[src/rtl/uart_pkg.sv]
// Shared types and register-map constants for the memory-mapped UART transmitter.
package uart_pkg;

  typedef enum logic [2:0] {IDLE, START, DATA, PARITY, STOP} tx_state_t;

  localparam int TXDATA_OFS = 0;
  localparam int STATUS_OFS = 1;

  localparam int ST_FULL    = 0;
  localparam int ST_EMPTY   = 1;
  localparam int ST_BUSY    = 2;
  localparam int ST_OVF     = 3;
  localparam int ST_CNT_LSB = 4;
  localparam int ST_PARITY  = 8;

endpackage

[src/rtl/uart_tx_mmio_sync_fifo.sv]
// Synchronous FIFO with wrap-bit pointers; head word is visible on dout without a pop.
// A pop on a full FIFO frees the slot for a push on the same edge; no empty bypass.
module sync_fifo #(
  parameter int WIDTH = 8,
  parameter int DEPTH = 8
) (
  input  logic                     clk,
  input  logic                     rst,
  input  logic                     push,
  input  logic                     pop,
  input  logic [WIDTH-1:0]         din,
  output logic                     full,
  output logic                     empty,
  output logic [$clog2(DEPTH):0]   count,
  output logic [WIDTH-1:0]         dout
);
  localparam int AW = $clog2(DEPTH);

  logic [WIDTH-1:0] mem_q [DEPTH];
  logic [AW:0]      wp_q, wp_d, rp_q, rp_d;
  logic             do_push, do_pop;

  assign empty   = (wp_q == rp_q);
  assign full    = (wp_q[AW-1:0] == rp_q[AW-1:0]) && (wp_q[AW] != rp_q[AW]);
  assign count   = wp_q - rp_q;
  assign dout    = mem_q[rp_q[AW-1:0]];
  assign do_pop  = pop && !empty;
  assign do_push = push && (!full || do_pop);
  assign wp_d    = do_push ? wp_q + 1'b1 : wp_q;
  assign rp_d    = do_pop ? rp_q + 1'b1 : rp_q;

  always_ff @(posedge clk) begin
    if (rst) begin
      wp_q <= '0;
      rp_q <= '0;
    end else begin
      wp_q <= wp_d;
      rp_q <= rp_d;
    end
  end

  always_ff @(posedge clk) begin
    if (do_push) mem_q[wp_q[AW-1:0]] <= din;
  end

endmodule

[src/rtl/uart_tx_mmio.sv]
// MMIO UART transmitter: TXDATA store pushes a byte, STATUS load is combinational, 8N1 serial out.
// Define UART_TX_PARITY_EN to insert an even-parity bit between the data bits and the stop bit.
module uart_tx_mmio
  import uart_pkg::*;
#(
  parameter logic [31:0] BASE_ADDR    = 32'h0000_0400,
  parameter int          CLKS_PER_BIT = 434,
  parameter int          FIFO_DEPTH   = 8
) (
  input  logic        clk,
  input  logic        rst,
  input  logic        wmem,
  input  logic        rmem,
  input  logic [31:0] addr,
  input  logic [31:0] wdata,
  output logic [31:0] rdata,
  output logic        hit,
  output logic        tx,
  output logic        irq
);
  localparam int BW = (CLKS_PER_BIT > 1) ? $clog2(CLKS_PER_BIT) : 1;
  localparam int CW = $clog2(FIFO_DEPTH) + 1;

  tx_state_t      state_q, state_d;
  logic [BW-1:0]  baud_q, baud_d;
  logic [2:0]     bit_q, bit_d;
  logic [7:0]     shift_q, shift_d;
  logic           tx_q, tx_d;
  logic           irq_q, ovf_q, ovf_d;
  logic           fifo_full, fifo_empty, pop, bit_end;
  logic [CW-1:0]  fifo_count;
  logic [7:0]     fifo_dout;
  logic           tx_hit, st_hit, wr_tx, rd_st;
  logic [31:0]    status;
  logic           unused_wdata;

  assign tx_hit       = (addr == BASE_ADDR + 32'(TXDATA_OFS));
  assign st_hit       = (addr == BASE_ADDR + 32'(STATUS_OFS));
  assign hit          = tx_hit || st_hit;
  assign wr_tx        = wmem && tx_hit;
  assign rd_st        = rmem && st_hit;
  assign unused_wdata = ^wdata[31:8];

  sync_fifo #(.WIDTH(8), .DEPTH(FIFO_DEPTH)) u_fifo (
    .clk   (clk),
    .rst   (rst),
    .push  (wr_tx),
    .pop   (pop),
    .din   (wdata[7:0]),
    .full  (fifo_full),
    .empty (fifo_empty),
    .count (fifo_count),
    .dout  (fifo_dout)
  );

`ifdef UART_TX_PARITY_EN
  logic par_q, par_d;
  assign par_d = pop ? ^fifo_dout : par_q;
  always_ff @(posedge clk) begin
    if (rst) par_q <= 1'b0;
    else     par_q <= par_d;
  end
`endif

  always_comb begin
    state_d = state_q;
    baud_d  = baud_q;
    bit_d   = bit_q;
    shift_d = shift_q;
    pop     = 1'b0;
    bit_end = (baud_q == BW'(CLKS_PER_BIT - 1));
    if (state_q != IDLE) baud_d = bit_end ? '0 : baud_q + 1'b1;
    case (state_q)
      IDLE: if (!fifo_empty) begin
        pop     = 1'b1;
        shift_d = fifo_dout;
        state_d = START;
        baud_d  = '0;
      end
      START: if (bit_end) begin
        state_d = DATA;
        bit_d   = '0;
      end
      DATA: if (bit_end) begin
        shift_d = {1'b0, shift_q[7:1]};
        bit_d   = bit_q + 3'd1;
`ifdef UART_TX_PARITY_EN
        if (bit_q == 3'd7) state_d = PARITY;
`else
        if (bit_q == 3'd7) state_d = STOP;
`endif
      end
      PARITY: if (bit_end) state_d = STOP;
      // Chain straight into the next START so back-to-back frames have no idle gap.
      STOP: if (bit_end) begin
        if (!fifo_empty) begin
          pop     = 1'b1;
          shift_d = fifo_dout;
          state_d = START;
        end else begin
          state_d = IDLE;
        end
      end
      default: state_d = IDLE;
    endcase

    tx_d = 1'b1;
    case (state_d)
      START:   tx_d = 1'b0;
      DATA:    tx_d = shift_d[0];
`ifdef UART_TX_PARITY_EN
      PARITY:  tx_d = par_d;
`endif
      default: tx_d = 1'b1;
    endcase
  end

  always_comb begin
    ovf_d = ovf_q;
    if (rd_st) ovf_d = 1'b0;
    if (wr_tx && fifo_full && !pop) ovf_d = 1'b1;
  end

  always_ff @(posedge clk) begin
    if (rst) begin
      state_q <= IDLE;
      baud_q  <= '0;
      bit_q   <= '0;
      shift_q <= '0;
      tx_q    <= 1'b1;
      irq_q   <= 1'b1;
      ovf_q   <= 1'b0;
    end else begin
      state_q <= state_d;
      baud_q  <= baud_d;
      bit_q   <= bit_d;
      shift_q <= shift_d;
      tx_q    <= tx_d;
      irq_q   <= fifo_empty && (state_q == IDLE);
      ovf_q   <= ovf_d;
    end
  end

  always_comb begin
    status                   = '0;
    status[ST_FULL]          = fifo_full;
    status[ST_EMPTY]         = fifo_empty;
    status[ST_BUSY]          = (state_q != IDLE);
    status[ST_OVF]           = ovf_q;
    status[ST_CNT_LSB +: 4]  = (32'(fifo_count) > 32'd15) ? 4'hF : 4'(fifo_count);
`ifdef UART_TX_PARITY_EN
    status[ST_PARITY]        = 1'b1;
`endif
  end

  assign rdata = rd_st ? status : 32'h0;
  assign tx    = tx_q;
  assign irq   = irq_q;

endmodule

[config.mk]
export PLATFORM = asap7
export DESIGN_NAME = uart_tx_mmio
export DESIGN_NICKNAME = d
export VERILOG_FILES = /design/src/rtl/uart_pkg.sv /design/src/rtl/uart_tx_mmio_sync_fifo.sv /design/src/rtl/uart_tx_mmio.sv
export SDC_FILE = /design/constraint.sdc
export NUM_CORES = 1
export LEC_CHECK = 0
export BUFFER_PORTS_ARGS = -buffer_cell BUFx2_ASAP7_75t_R
export CAP_MARGIN = 10
export CORE_MARGIN = 1.2
export CORE_UTILIZATION = 52
export CORNER = BC
export DETAILED_ROUTE_END_ITERATION = 8
export PLACE_DENSITY = 0.87
export SYNTH_ARGS = -nofsm -noshare
export SYNTH_HDL_FRONTEND = slang
export SYNTH_HIERARCHICAL = 1
export SYNTH_MINIMUM_KEEP_SIZE = 0
export SYNTH_SLANG_ARGS = --single-unit
export TNS_END_PERCENT = 20
[constraint.sdc]
# times in ps, capacitances in fF
create_clock -name clk -period 275 [get_ports clk]
set_clock_uncertainty 10 [all_clocks]
set_input_delay 55 -clock clk [delete_from_list [all_inputs] [get_ports clk]]
set_output_delay 55 -clock clk [all_outputs]
set_load 0.5 [all_outputs]
==> out/qor.yml, run 1 <==
reg2reg_from: "u_fifo/wp_q[0]$_SDFFE_PP0P_"
synthArstFlopShare: 0
yosysTopAreaCell: "DFFHQNx1"
routed_wl_um: 1640
fin_crit_ps: 290
firstDrtPassIters: 4
fillerInstances: 624
worstPathMaxFanout: 3
hold-path-endpoint: "ovf_q$_SDFFE_PP0P_"
fmax_mhz: 3450
dp_worst_setup_slack_ps: -17.9
root_buffer: "BUFx4"
cts_sinks: 101
synth.distinct_cells: 35
yosysWarnings: 33
worstSkewPairLatency_ps: 50
power_switching_w: 0.000221
drive_gt1_frac: 0.336
worstHoldPathType: "input port to register"
area_delta_synth_final_pct: 15.5
placementRows: 45
dieArea_um2: 216
rsz0062_at_grt: "yes"
finalWorstSetupSlack_ps: -15.1
worst_pin_slew_ps: 80.3
required_ps: 210
wl_per_cell_um: 2.07
power_frac_seq: 0.561
grt_max_degree: 42
fp.dieW_um: 14.7
io-pin-count: 103
place_inst: 758
cap_violations: 0
whs_ps: 10.5
yosys-top-cells-area: "DFFHQNx1 (37%), OAI22x1 (10%), NAND2x1 (6.8%), OA211x2 (5.2%), BUFx2 (4.2%)"
hold_viol: 0
slew_headroom: 0.749
min_from: "rst"
vias_per_cell: 7.40
clockPowerShare: 0.408
drtIter0Drc: 129
comb_power_share: 0.031
dr_wl_m4_um: 149
p_int_w: 0.000756
final_net_count: 768
critPathLaunchType: "register"
synth-main-ff-cell: "DFFHQNx1"
numCtsBuffers: 9
htree_levels: 3
cts.path.max_buffers: 2
syn_area_um2: 78.7
core_area_um2: 149
cp-end-kind: "output port"
wl_m2_um: 568
synth_top_area_frac: 0.374
drc_errors: 0
fin_crit_sh: 1.05
port-buffer-count: 54
diodes: 0
placed_area_um2: 85.9
leakagePower_nw: 69.2
drtAntennaViolNets: 0
synthTopCellsByCount: "DFFHQNx1 (101), INVx1 (70), NAND2x1 (61)"
holdPathStages: 2
grt_usage: 0.0916
die_h_um: 14.7
reg2reg_depth: 11
wl_m3_um: 838
path_clk_slew_ps: 23
vias: 5868
p_per_area_nw_per_um2: 10700
switching_share: 0.226
synth.avg_cell_area_um2: 0.129
design_area_um2: 90.9
crit_type: "register to output port"
grt_overflow: 0
dpl.hpwl_um: 1210
timing.rr.end: "u_fifo/mem_q[5][0]$_DFFE_PP_"
worst-r2r-setup-slack_ps: -4
finalSetupViolCount: 20
gp_congestion: 0.547
peakVddDrop_uv: 4440
synth.most_common_cell: "DFFHQNx1"
arrival_ps: 225
violations: "setup timing"
yosysSeqAreaShare: 0.374
synth_seq_cells: 101
grt_pass1_wl_um: 2580
outcome: "finished, violations left"
grt_pass1_vias: 5526
maxSlewViolCount: 0
fin_util: 0.611
cts_tree: "built"
final_cells: 793
start_util: 0.529
netlist_instances: 611
[worst max-delay path, stage by stage (launching register included)]
cell,delay [ps]
DFFHQNx1,41
BUFx3,19
INVx3,6
AND2x4,14
FAx1,17
FAx1,22
XNOR2x2,28
AND2x2,14
BUFx3,12
[timing repair]
item / in CTS / in global routing
hold buffers: 0 / 0
resized for setup: 13 / 4
pin swaps: 7 / 13
endpoints found under the hold margin: 0 / 0
setup buffers: 13 / 6
gates cloned: 1 / 0
setup endpoints to repair: 66 / 31
[power by group through the flow]
stage / combinational, W / sequential [W] / clock, W
after floorplan: 0.0000193 / 0.000571 / 0
after global placement: 0.0000294 / 0.000571 / 0
after detailed placement: 0.0000301 / 0.000571 / 0
after CTS: 0.0000301 / 0.000548 / 0.000400
after global routing: 0.0000321 / 0.000548 / 0.000413
final: 0.0000307 / 0.000548 / 0.000399
[final cells by class]
class / count / area, µm² / area share
flip-flops and latches: 101 / 29.5 / 0.324
inverters: 71 / 3.22 / 0.0354
clock inverters: 3 / 0.773 / 0.00850
tie cells: 24 / 1.05 / 0.0115
repair buffers: 113 / 10.2 / 0.113
multi-input cells: 378 / 41.6 / 0.458
well taps: 90 / 2.62 / 0.0289
clock buffers: 13 / 1.94 / 0.0213
[stage by stage]
step | TNS (ps) | power [W]
6_report | -64.2 | 0.000978
5_1_grt | -281 | 0.000993
4_1_cts | -44.0 | 0.000978
3_5_place_dp | -501 | 0.000602
3_3_place_gp | -332 | 0.000601
2_1_floorplan | -1010 | 0.000591
[cells in the final DEF (no fill, tap or decap), types with 8 or more instances in the layout]
| cell | instances |
|---|---|
| DFFHQNx1 | 100 |
| INVx1 | 67 |
| NAND2x1 | 59 |
| OAI22x1 | 55 |
| BUFx2 | 54 |
| BUFx3 | 42 |
| OA211x2 | 35 |
| OR3x1 | 30 |
| AO21x1 | 27 |
| OA21x2 | 24 |
| TIELOx1 | 24 |
| AND3x1 | 22 |
| NOR2x1 | 21 |
| OR4x1 | 19 |
| BUFx6f | 19 |
| AND2x2 | 13 |
| AO32x1 | 9 |
| BUFx4 | 9 |
| OR2x2 | 8 |
[registers in the layout, indices dropped and copies added, names as in the netlist, named ones only]
register      cells
tx                1
irq               1
u_fifo/rp_q       4
ovf_q             1
u_fifo/wp_q       4
u_fifo/mem_q     64
shift_q           8
baud_q            9
bit_q             3
state_q           3
[per-layer routing]
metal / share of wire / GRT usage / vias to the layer above
M3: 0.51 / 0.191 / 406
M1: - / - / 2270
M5: 0.050 / 0.0387 / 0
M4: 0.091 / 0.0209 / 72
M7: 0 / 0 / -
M6: 0 / 0 / 0
M2: 0.35 / 0.194 / 3120
[how the worst max path moves through the flow]
stage                                     start                            to  slack [ps]
detailed placement  u_fifo/wp_q[0]$_SDFFE_PP0P_  u_fifo/mem_q[3][4]$_DFFE_PP_         -18
global route        u_fifo/rp_q[0]$_SDFFE_PP0P_                      rdata[6]         -24
CTS                 u_fifo/wp_q[0]$_SDFFE_PP0P_                      rdata[6]         -19
global placement    u_fifo/wp_q[0]$_SDFFE_PP0P_  u_fifo/mem_q[3][4]$_DFFE_PP_         -14
finish              u_fifo/rp_q[0]$_SDFFE_PP0P_                      rdata[7]         -15
floorplan           u_fifo/wp_q[1]$_SDFFE_PP0P_  u_fifo/mem_q[4][0]$_DFFE_PP_         -20
[cells by family (layout without fill, tap and decap cells)]
group           after synthesis  count (layout)  synth area share
xor+xnor                      9               9            0.0185
other cells                   1              24          0.000556
buf+inv                     131             200             0.105
simple gates                194             194             0.227
flops                       101             101             0.374
fa+ha+maj                     2               2           0.00519
compound gates              173             173             0.270
Note: power is estimated with default switching activity, not from simulation.
==> run 2, diff against run 1 <==
ABC_AREA = 1   (was not set)
PLACE_DENSITY = 0.86   (was 0.87)
==> out/qor.yml, run 2 <==
reg2reg_from: "u_fifo/rp_q[1]$_SDFFE_PP0P_"
grt_max_degree: 38  # -9.5%
grt_pass1_vias: 6204  # +12%
gp_congestion: 0.550  # +0.55%
switching_share: 0.259  # +0.0331
outcome: "finished, violations left"
layout_commonest_cell: "NAND2x1"
drc_errors: 0  # unchanged
die_h_um: 16.0  # +8.9%
comb_power_share: 0.047  # +0.016
cts.path.max_buffers: 2  # unchanged
placementRows: 49  # +8.9%
vias: 6478  # +10%
path_depth: 7  # -1
required_ps: 210  # about the same
drtIter0Drc: 126  # -2.3%
reg2reg_depth: 12  # +1
layout_common_cells: "NAND2x1 (111), INVx1 (103), AO21x1 (102)"
routed_wl_um: 1750  # +6.8%
numCtsBuffers: 9  # unchanged
yosysSeqAreaShare: 0.306  # -0.0685
vias_per_cell: 6.63  # -10%
hold-path-endpoint: "ovf_q$_SDFFE_PP0P_"
power_frac_seq: 0.584  # +0.023
rsz0062_at_grt: "yes"
dp_worst_setup_slack_ps: 9.33  # +27.3 ps
power_switching_w: 0.000244  # +10%
io-pin-count: 103  # unchanged
cts_tree: "built"
worstHoldPathType: "input port to register"
root_buffer: "BUFx4"
fp.dieW_um: 16.0  # +8.9%
critPathSlowestCell: "DFFHQNx2"
cap_violations: 0  # unchanged
yosysWarnings: 33  # unchanged
path_clk_slew_ps: 24  # +2 ps
leakagePower_nw: 71.8  # +3.9%
slew_headroom: 0.709  # -0.0397
drive_gt1_frac: 0.213  # -0.123
arrival_ps: 232  # +7 ps
largest_reg_flops: 64  # unchanged
grt_overflow: 0  # unchanged
cp-end-kind: "output port"
critical_path.top_delay_family: "flip-flops"
core_area_um2: 179  # +20%
area_delta_synth_final_pct: 9.61
netlist_instances: 809  # +32%
maxSlewViolCount: 0  # unchanged
synth_seq_cells: 101  # unchanged
cp_cell_sequence: "INVx2, NOR2x2, FAx1, FAx1, XOR2x2, AND4x1, BUFx3"
start_util: 0.537  # +0.00883
timing.rr.end: "u_fifo/mem_q[3][5]$_DFFE_PP_"
clockPowerShare: 0.369  # -0.039
p_per_area_nw_per_um2: 8900  # -17%
htree_levels: 3  # unchanged
syn_area_um2: 96.4  # +22%
crit_type: "register to output port"
min_from: "rmem"
worstSkewPairLatency_ps: 51  # about the same
wl_per_cell_um: 1.79  # -13%
critPathMostFrequentCell: "FAx1"
synthArstFlopShare: 0  # unchanged
synthTopCellsByCount: "NAND2x1 (114), INVx1 (108), AO21x1 (102)"
synth.most_common_cell: "NAND2x1"
fin_crit_ps: 297  # +7.39 ps
p_int_w: 0.000696  # -8.0%
drtAntennaViolNets: 0  # unchanged
worst_pin_slew_ps: 93.0  # +12.7 ps
grt_pass1_wl_um: 2870  # +11%
yosysTopAreaCell: "DFFHQNx1"
path_buf_inv: 2  # -1
ctsHoldBuffers: 0  # unchanged
cts_sinks: 101  # unchanged
finalSetupViolCount: 3  # -85%
peakVddDrop_uv: 4530  # +1.9%
finalWorstSetupSlack_ps: -22.4  # -7.39 ps
violations: "setup timing"
worst-r2r-setup-slack_ps: 3  # +7 ps
synth.distinct_cells: 35  # unchanged
design_area_um2: 106  # +16%
synth.avg_cell_area_um2: 0.119  # -7.5%
place_inst: 947  # +25%
firstDrtPassIters: 4  # unchanged
fmax_mhz: 3360  # -2.5%
dieArea_um2: 256  # +19%
synth_top_area_frac: 0.306  # -0.0685
yosys-top-cells-area: "DFFHQNx1 (31%), NAND3x1 (10%), NAND2x1 (10%), OAI21x1 (9.4%), AO21x1 (9.3%)"
diodes: 0  # unchanged
grt_usage: 0.0842  # -0.00747
port-buffer-count: 54  # unchanged
dpl.hpwl_um: 1300  # +7.2%
placed_area_um2: 102  # +19%
holdPathStages: 4  # +2
final_cells: 977  # +23%
critPathLaunchType: "register"
fin_crit_sh: 1.08  # +0.0269
critical-path-max-stage-delay_ps: 51  # +10 ps
worstPathMaxFanout: 4  # +1
final_net_count: 944  # +23%
hold_viol: 0  # unchanged
synth-main-ff-cell: "DFFHQNx1"
[run 2: cell types whose count changed in the layout (fill, tap and decap cells not counted), moves of 31 or more]
cell     change
OA211x2     -32
INVx1       +36
NAND3x1     +62
AO21x1      +75
NAND2x1     +52
OAI21x1     +71
OAI22x1     -55
NOR2x1      +31
[run 2: layer usage]
| layer | vias up | wire length (µm) | GRT usage |
|---|---|---|---|
| M1 | 2666 | - | - |
| M2 | 3424 | 625 | 0.180 |
| M3 | 309 | 902 | 0.178 |
| M4 | 79 | 135 | 0.0212 |
| M5 | 0 | 88 | 0.0277 |
| M6 | 0 | 0 | 0 |
| M7 | - | 0 | 0 |
[run 2: cells by family after synthesis]
group	after synthesis	synth area share
flip-flops	101	0.306
adder cells (fa/ha/maj)	2	0.00424
AO/OA/AOI/OAI	218	0.232
buffers and inverters	190	0.119
other	1	0.000454
XOR/XNOR	11	0.0183
AND/OR/NAND/NOR	286	0.320
[run 2: how the worst max path moves through the flow]
| stage | from | endpoint | slack (ps) |
|---|---|---|---|
| after floorplan | state_q[0]$_SDFF_PP0_ | u_fifo/mem_q[5][0]$_DFFE_PP_ | -20 |
| after global placement | state_q[0]$_SDFF_PP0_ | u_fifo/mem_q[3][4]$_DFFE_PP_ | 13 |
| after detailed placement | u_fifo/wp_q[0]$_SDFFE_PP0P_ | u_fifo/mem_q[0][5]$_DFFE_PP_ | 9 |
| after CTS | u_fifo/rp_q[1]$_SDFFE_PP0P_ | rdata[7] | -24 |
| after global routing | u_fifo/wp_q[0]$_SDFFE_PP0P_ | rdata[7] | -34 |
| final | u_fifo/wp_q[0]$_SDFFE_PP0P_ | rdata[7] | -22 |
[run 2: metrics by stage]
| stage | util | power, W | TNS [ps] | hold slack [ps] |
|---|---|---|---|---|
| 2_1_floorplan | - | 0.000605 | -993 | 23.4 |
| 3_3_place_gp | 0.568 | 0.000615 | 0 | 24.1 |
| 3_5_place_dp | 0.568 | 0.000616 | 0 | 24.5 |
| 4_1_cts | 0.582 | 0.000940 | -45.6 | 19.6 |
| 5_1_grt | 0.589 | 0.000959 | -85.1 | 19.6 |
| 6_report | 0.589 | 0.000940 | -42.9 | 21.4 |
[run 2: worst min-delay path, stage by stage]
cell	delay (ps)
BUFx2	15
NAND2x1	9
OAI21x1	10
AOI21x1	6
[run 2: area by class of cell]
type	instances	area [µm²]
Multi-Input combinational cell	517	55.8
Fill cell	907	73.7
Timing Repair Buffer	104	9.19
Clock buffer	11	1.27
Tie cell	24	1.05
Tap cell	98	2.86
Sequential cell	101	29.5
Inverter	117	5.38
Clock inverter	5	0.598
[run 2: power groups by stage]
stage | combinational (W) | sequential [W] | clock, W
after floorplan | 0.0000335 | 0.000572 | 0
after global placement | 0.0000433 | 0.000572 | 0
after detailed placement | 0.0000439 | 0.000572 | 0
after CTS | 0.0000439 | 0.000549 | 0.000348
after global routing | 0.0000465 | 0.000549 | 0.000364
final | 0.0000443 | 0.000549 | 0.000346
[run 2: what timing repair did]
action                     CTS  global route
setup endpoints to repair    5            27
hold endpoints to repair     0             0
setup buffers                1            13
pin swaps                    3            12
gates resized for setup     15             4
==> run 3, diff against run 2 <==
CORE_UTILIZATION = 25   (was 52)
PLACE_DENSITY = 0.53   (was 0.86)
==> out/qor.yml, run 3 (synthesis gave the netlist of run 2 again) <==
htree_levels: 3  # unchanged
vias_per_cell: 6.20  # -6.6%
violations: "setup timing"
io-pin-count: 103  # unchanged
layout_commonest_cell: "NAND2x1"
peakVddDrop_uv: 3540  # -22%
arrival_ps: 229  # -3 ps
place_inst: 994  # +5.0%
seqCellArea_um2: 29.5  # unchanged
wl_m2_um: 816  # +31%
die_h_um: 22.0  # +38%
whs_ps: 21.0  # -0.412 ps
final_cells: 1014  # +3.8%
leakagePower_nw: 69.9  # -2.6%
wl_m3_um: 994  # +10%
worst_pin_slew_ps: 91.1  # -1.84 ps
fmax_mhz: 3400  # +1.1%
cts_sinks: 101  # unchanged
gp_congestion: 0.533  # -3.1%
finalSetupViolCount: 4  # +1
fp.dieW_um: 22.0  # +38%
grt_overflow: 0  # unchanged
multi_input_area_um2: 55.7  # -0.21%
rsz0062_at_grt: "yes"
final_net_count: 935  # -0.95%
fin_util: 0.280  # -0.309
drtAntennaViolNets: 0  # unchanged
critPathLaunchType: "register"
cts_tree: "built"
outcome: "finished, violations left"
required_ps: 210  # about the same
path_clk_slew_ps: 25  # about the same
maxSlewViolCount: 0  # unchanged
p_per_area_nw_per_um2: 9020  # +1.3%
area_delta_synth_final_pct: 10.3
grt_usage: 0.0494  # -0.0347
grt_pass1_wl_um: 3050  # +6.2%
placementRows: 72  # +47%
core_area_um2: 380  # +110%
worstHoldPathType: "input port to register"
start_util: 0.254  # -0.284
dpl.hpwl_um: 1480  # +14%
worstSkewPairLatency_ps: 54  # +3 ps
cp-end-kind: "output port"
largest_reg_flops: 64  # unchanged
slew_headroom: 0.715  # +0.00576
drc_errors: 0  # unchanged
cap_violations: 0  # unchanged
root_buffer: "BUFx4"
dieArea_um2: 485  # +89%
crit_type: "register to output port"
vias: 6282  # -3.0%
wl_per_cell_um: 1.94  # +8.5%
layout_common_cells: "NAND2x1 (111), INVx1 (103), AO21x1 (102)"
design_area_um2: 106  # +0.66%
placed_area_um2: 103  # +1.1%
finalWorstSetupSlack_ps: -19.3  # +3.12 ps
port-buffer-count: 54  # unchanged
drtIter0Drc: 96  # -24%
routed_wl_um: 1970  # +13%
drive_gt1_frac: 0.202  # -0.0104
diodes: 0  # unchanged
numCtsBuffers: 9  # unchanged
firstDrtPassIters: 2  # -2
cts.path.max_buffers: 2  # unchanged
fillerInstances: 1747  # +93%
dr_wl_m4_um: 90  # -33%
fin_crit_ps: 294  # -3.12 ps
grt_pass1_vias: 6027  # -2.9%
hold_viol: 0  # unchanged
fin_crit_sh: 1.07  # -0.0113
worstPathMaxFanout: 4  # unchanged
grt_max_degree: 33  # -13%
[run 3: cell count changes in the layout (fill, tap and decap cells not counted), sizes merged]
cell	delta
INV	-1
BUF	-11
CKINVDC	+3
[run 3: power breakdown]
group | internal (W) | switching (W)
Clock | 0.000114 | 0.000251
Combinational | 0.0000163 | 0.0000285
Sequential | 0.000549 | 0.000000000000329
Total | 0.000679 | 0.000279
[run 3: worst max-delay path, stage by stage, from the launching register on]
cell	delay (ps)
DFFHQNx2	55
INVx2	18
FAx1	21
FAx1	22
XOR2x2	29
AND4x1	20
BUFx3	13
[run 3: layout make-up]
type                            count  share of cell area
Tap cell                          144              0.0395
Clock inverter                      7              0.0144
Timing Repair Buffer               95              0.0760
Multi-Input combinational cell    517               0.524
Clock buffer                        9             0.00864
Sequential cell                   101               0.277
Inverter                          117              0.0506
Tie cell                           24             0.00987
[run 3: worst paths after layout]
path                                start                            to  slack [ps]  cells past startpoint
max           u_fifo/rp_q[1]$_SDFFE_PP0P_                      rdata[7]         -19                      6
min reg2reg  u_fifo/mem_q[7][1]$_DFFE_PP_  u_fifo/mem_q[7][1]$_DFFE_PP_          25                      1
max reg2reg          baud_q[7]$_SDFF_PP0_  u_fifo/mem_q[1][7]$_DFFE_PP_          12                     13
min                                  rmem            ovf_q$_SDFFE_PP0P_          21                      4
[run 3: repair_timing]
item	4_1_cts	5_1_grt
pin swaps	7	5
endpoints found under the setup margin	5	14
hold buffers	0	0
setup buffers	2	2
gates resized for setup	13	1
[run 3: routing by layer]
layer | up-vias | global-route usage | part of all wire
M7 | - | 0 | 0
M6 | 0 | 0 | 0
M5 | 0 | 0.0120 | 0.035
M4 | 72 | 0.0109 | 0.046
M3 | 220 | 0.103 | 0.50
M2 | 3341 | 0.113 | 0.41
M1 | 2649 | - | -
[run 3: metrics by stage]
| stage | power (W) | setup WS, ps | TNS (ps) |
|---|---|---|---|
| after CTS | 0.000968 | -28.7 | -69.0 |
| after global placement | 0.000617 | 13.2 | 0 |
| after detailed placement | 0.000617 | 12.2 | 0 |
| final | 0.000958 | -19.3 | -55.0 |
| after floorplan | 0.000605 | -19.6 | -993 |
| after global routing | 0.000981 | -30.8 | -93.7 |
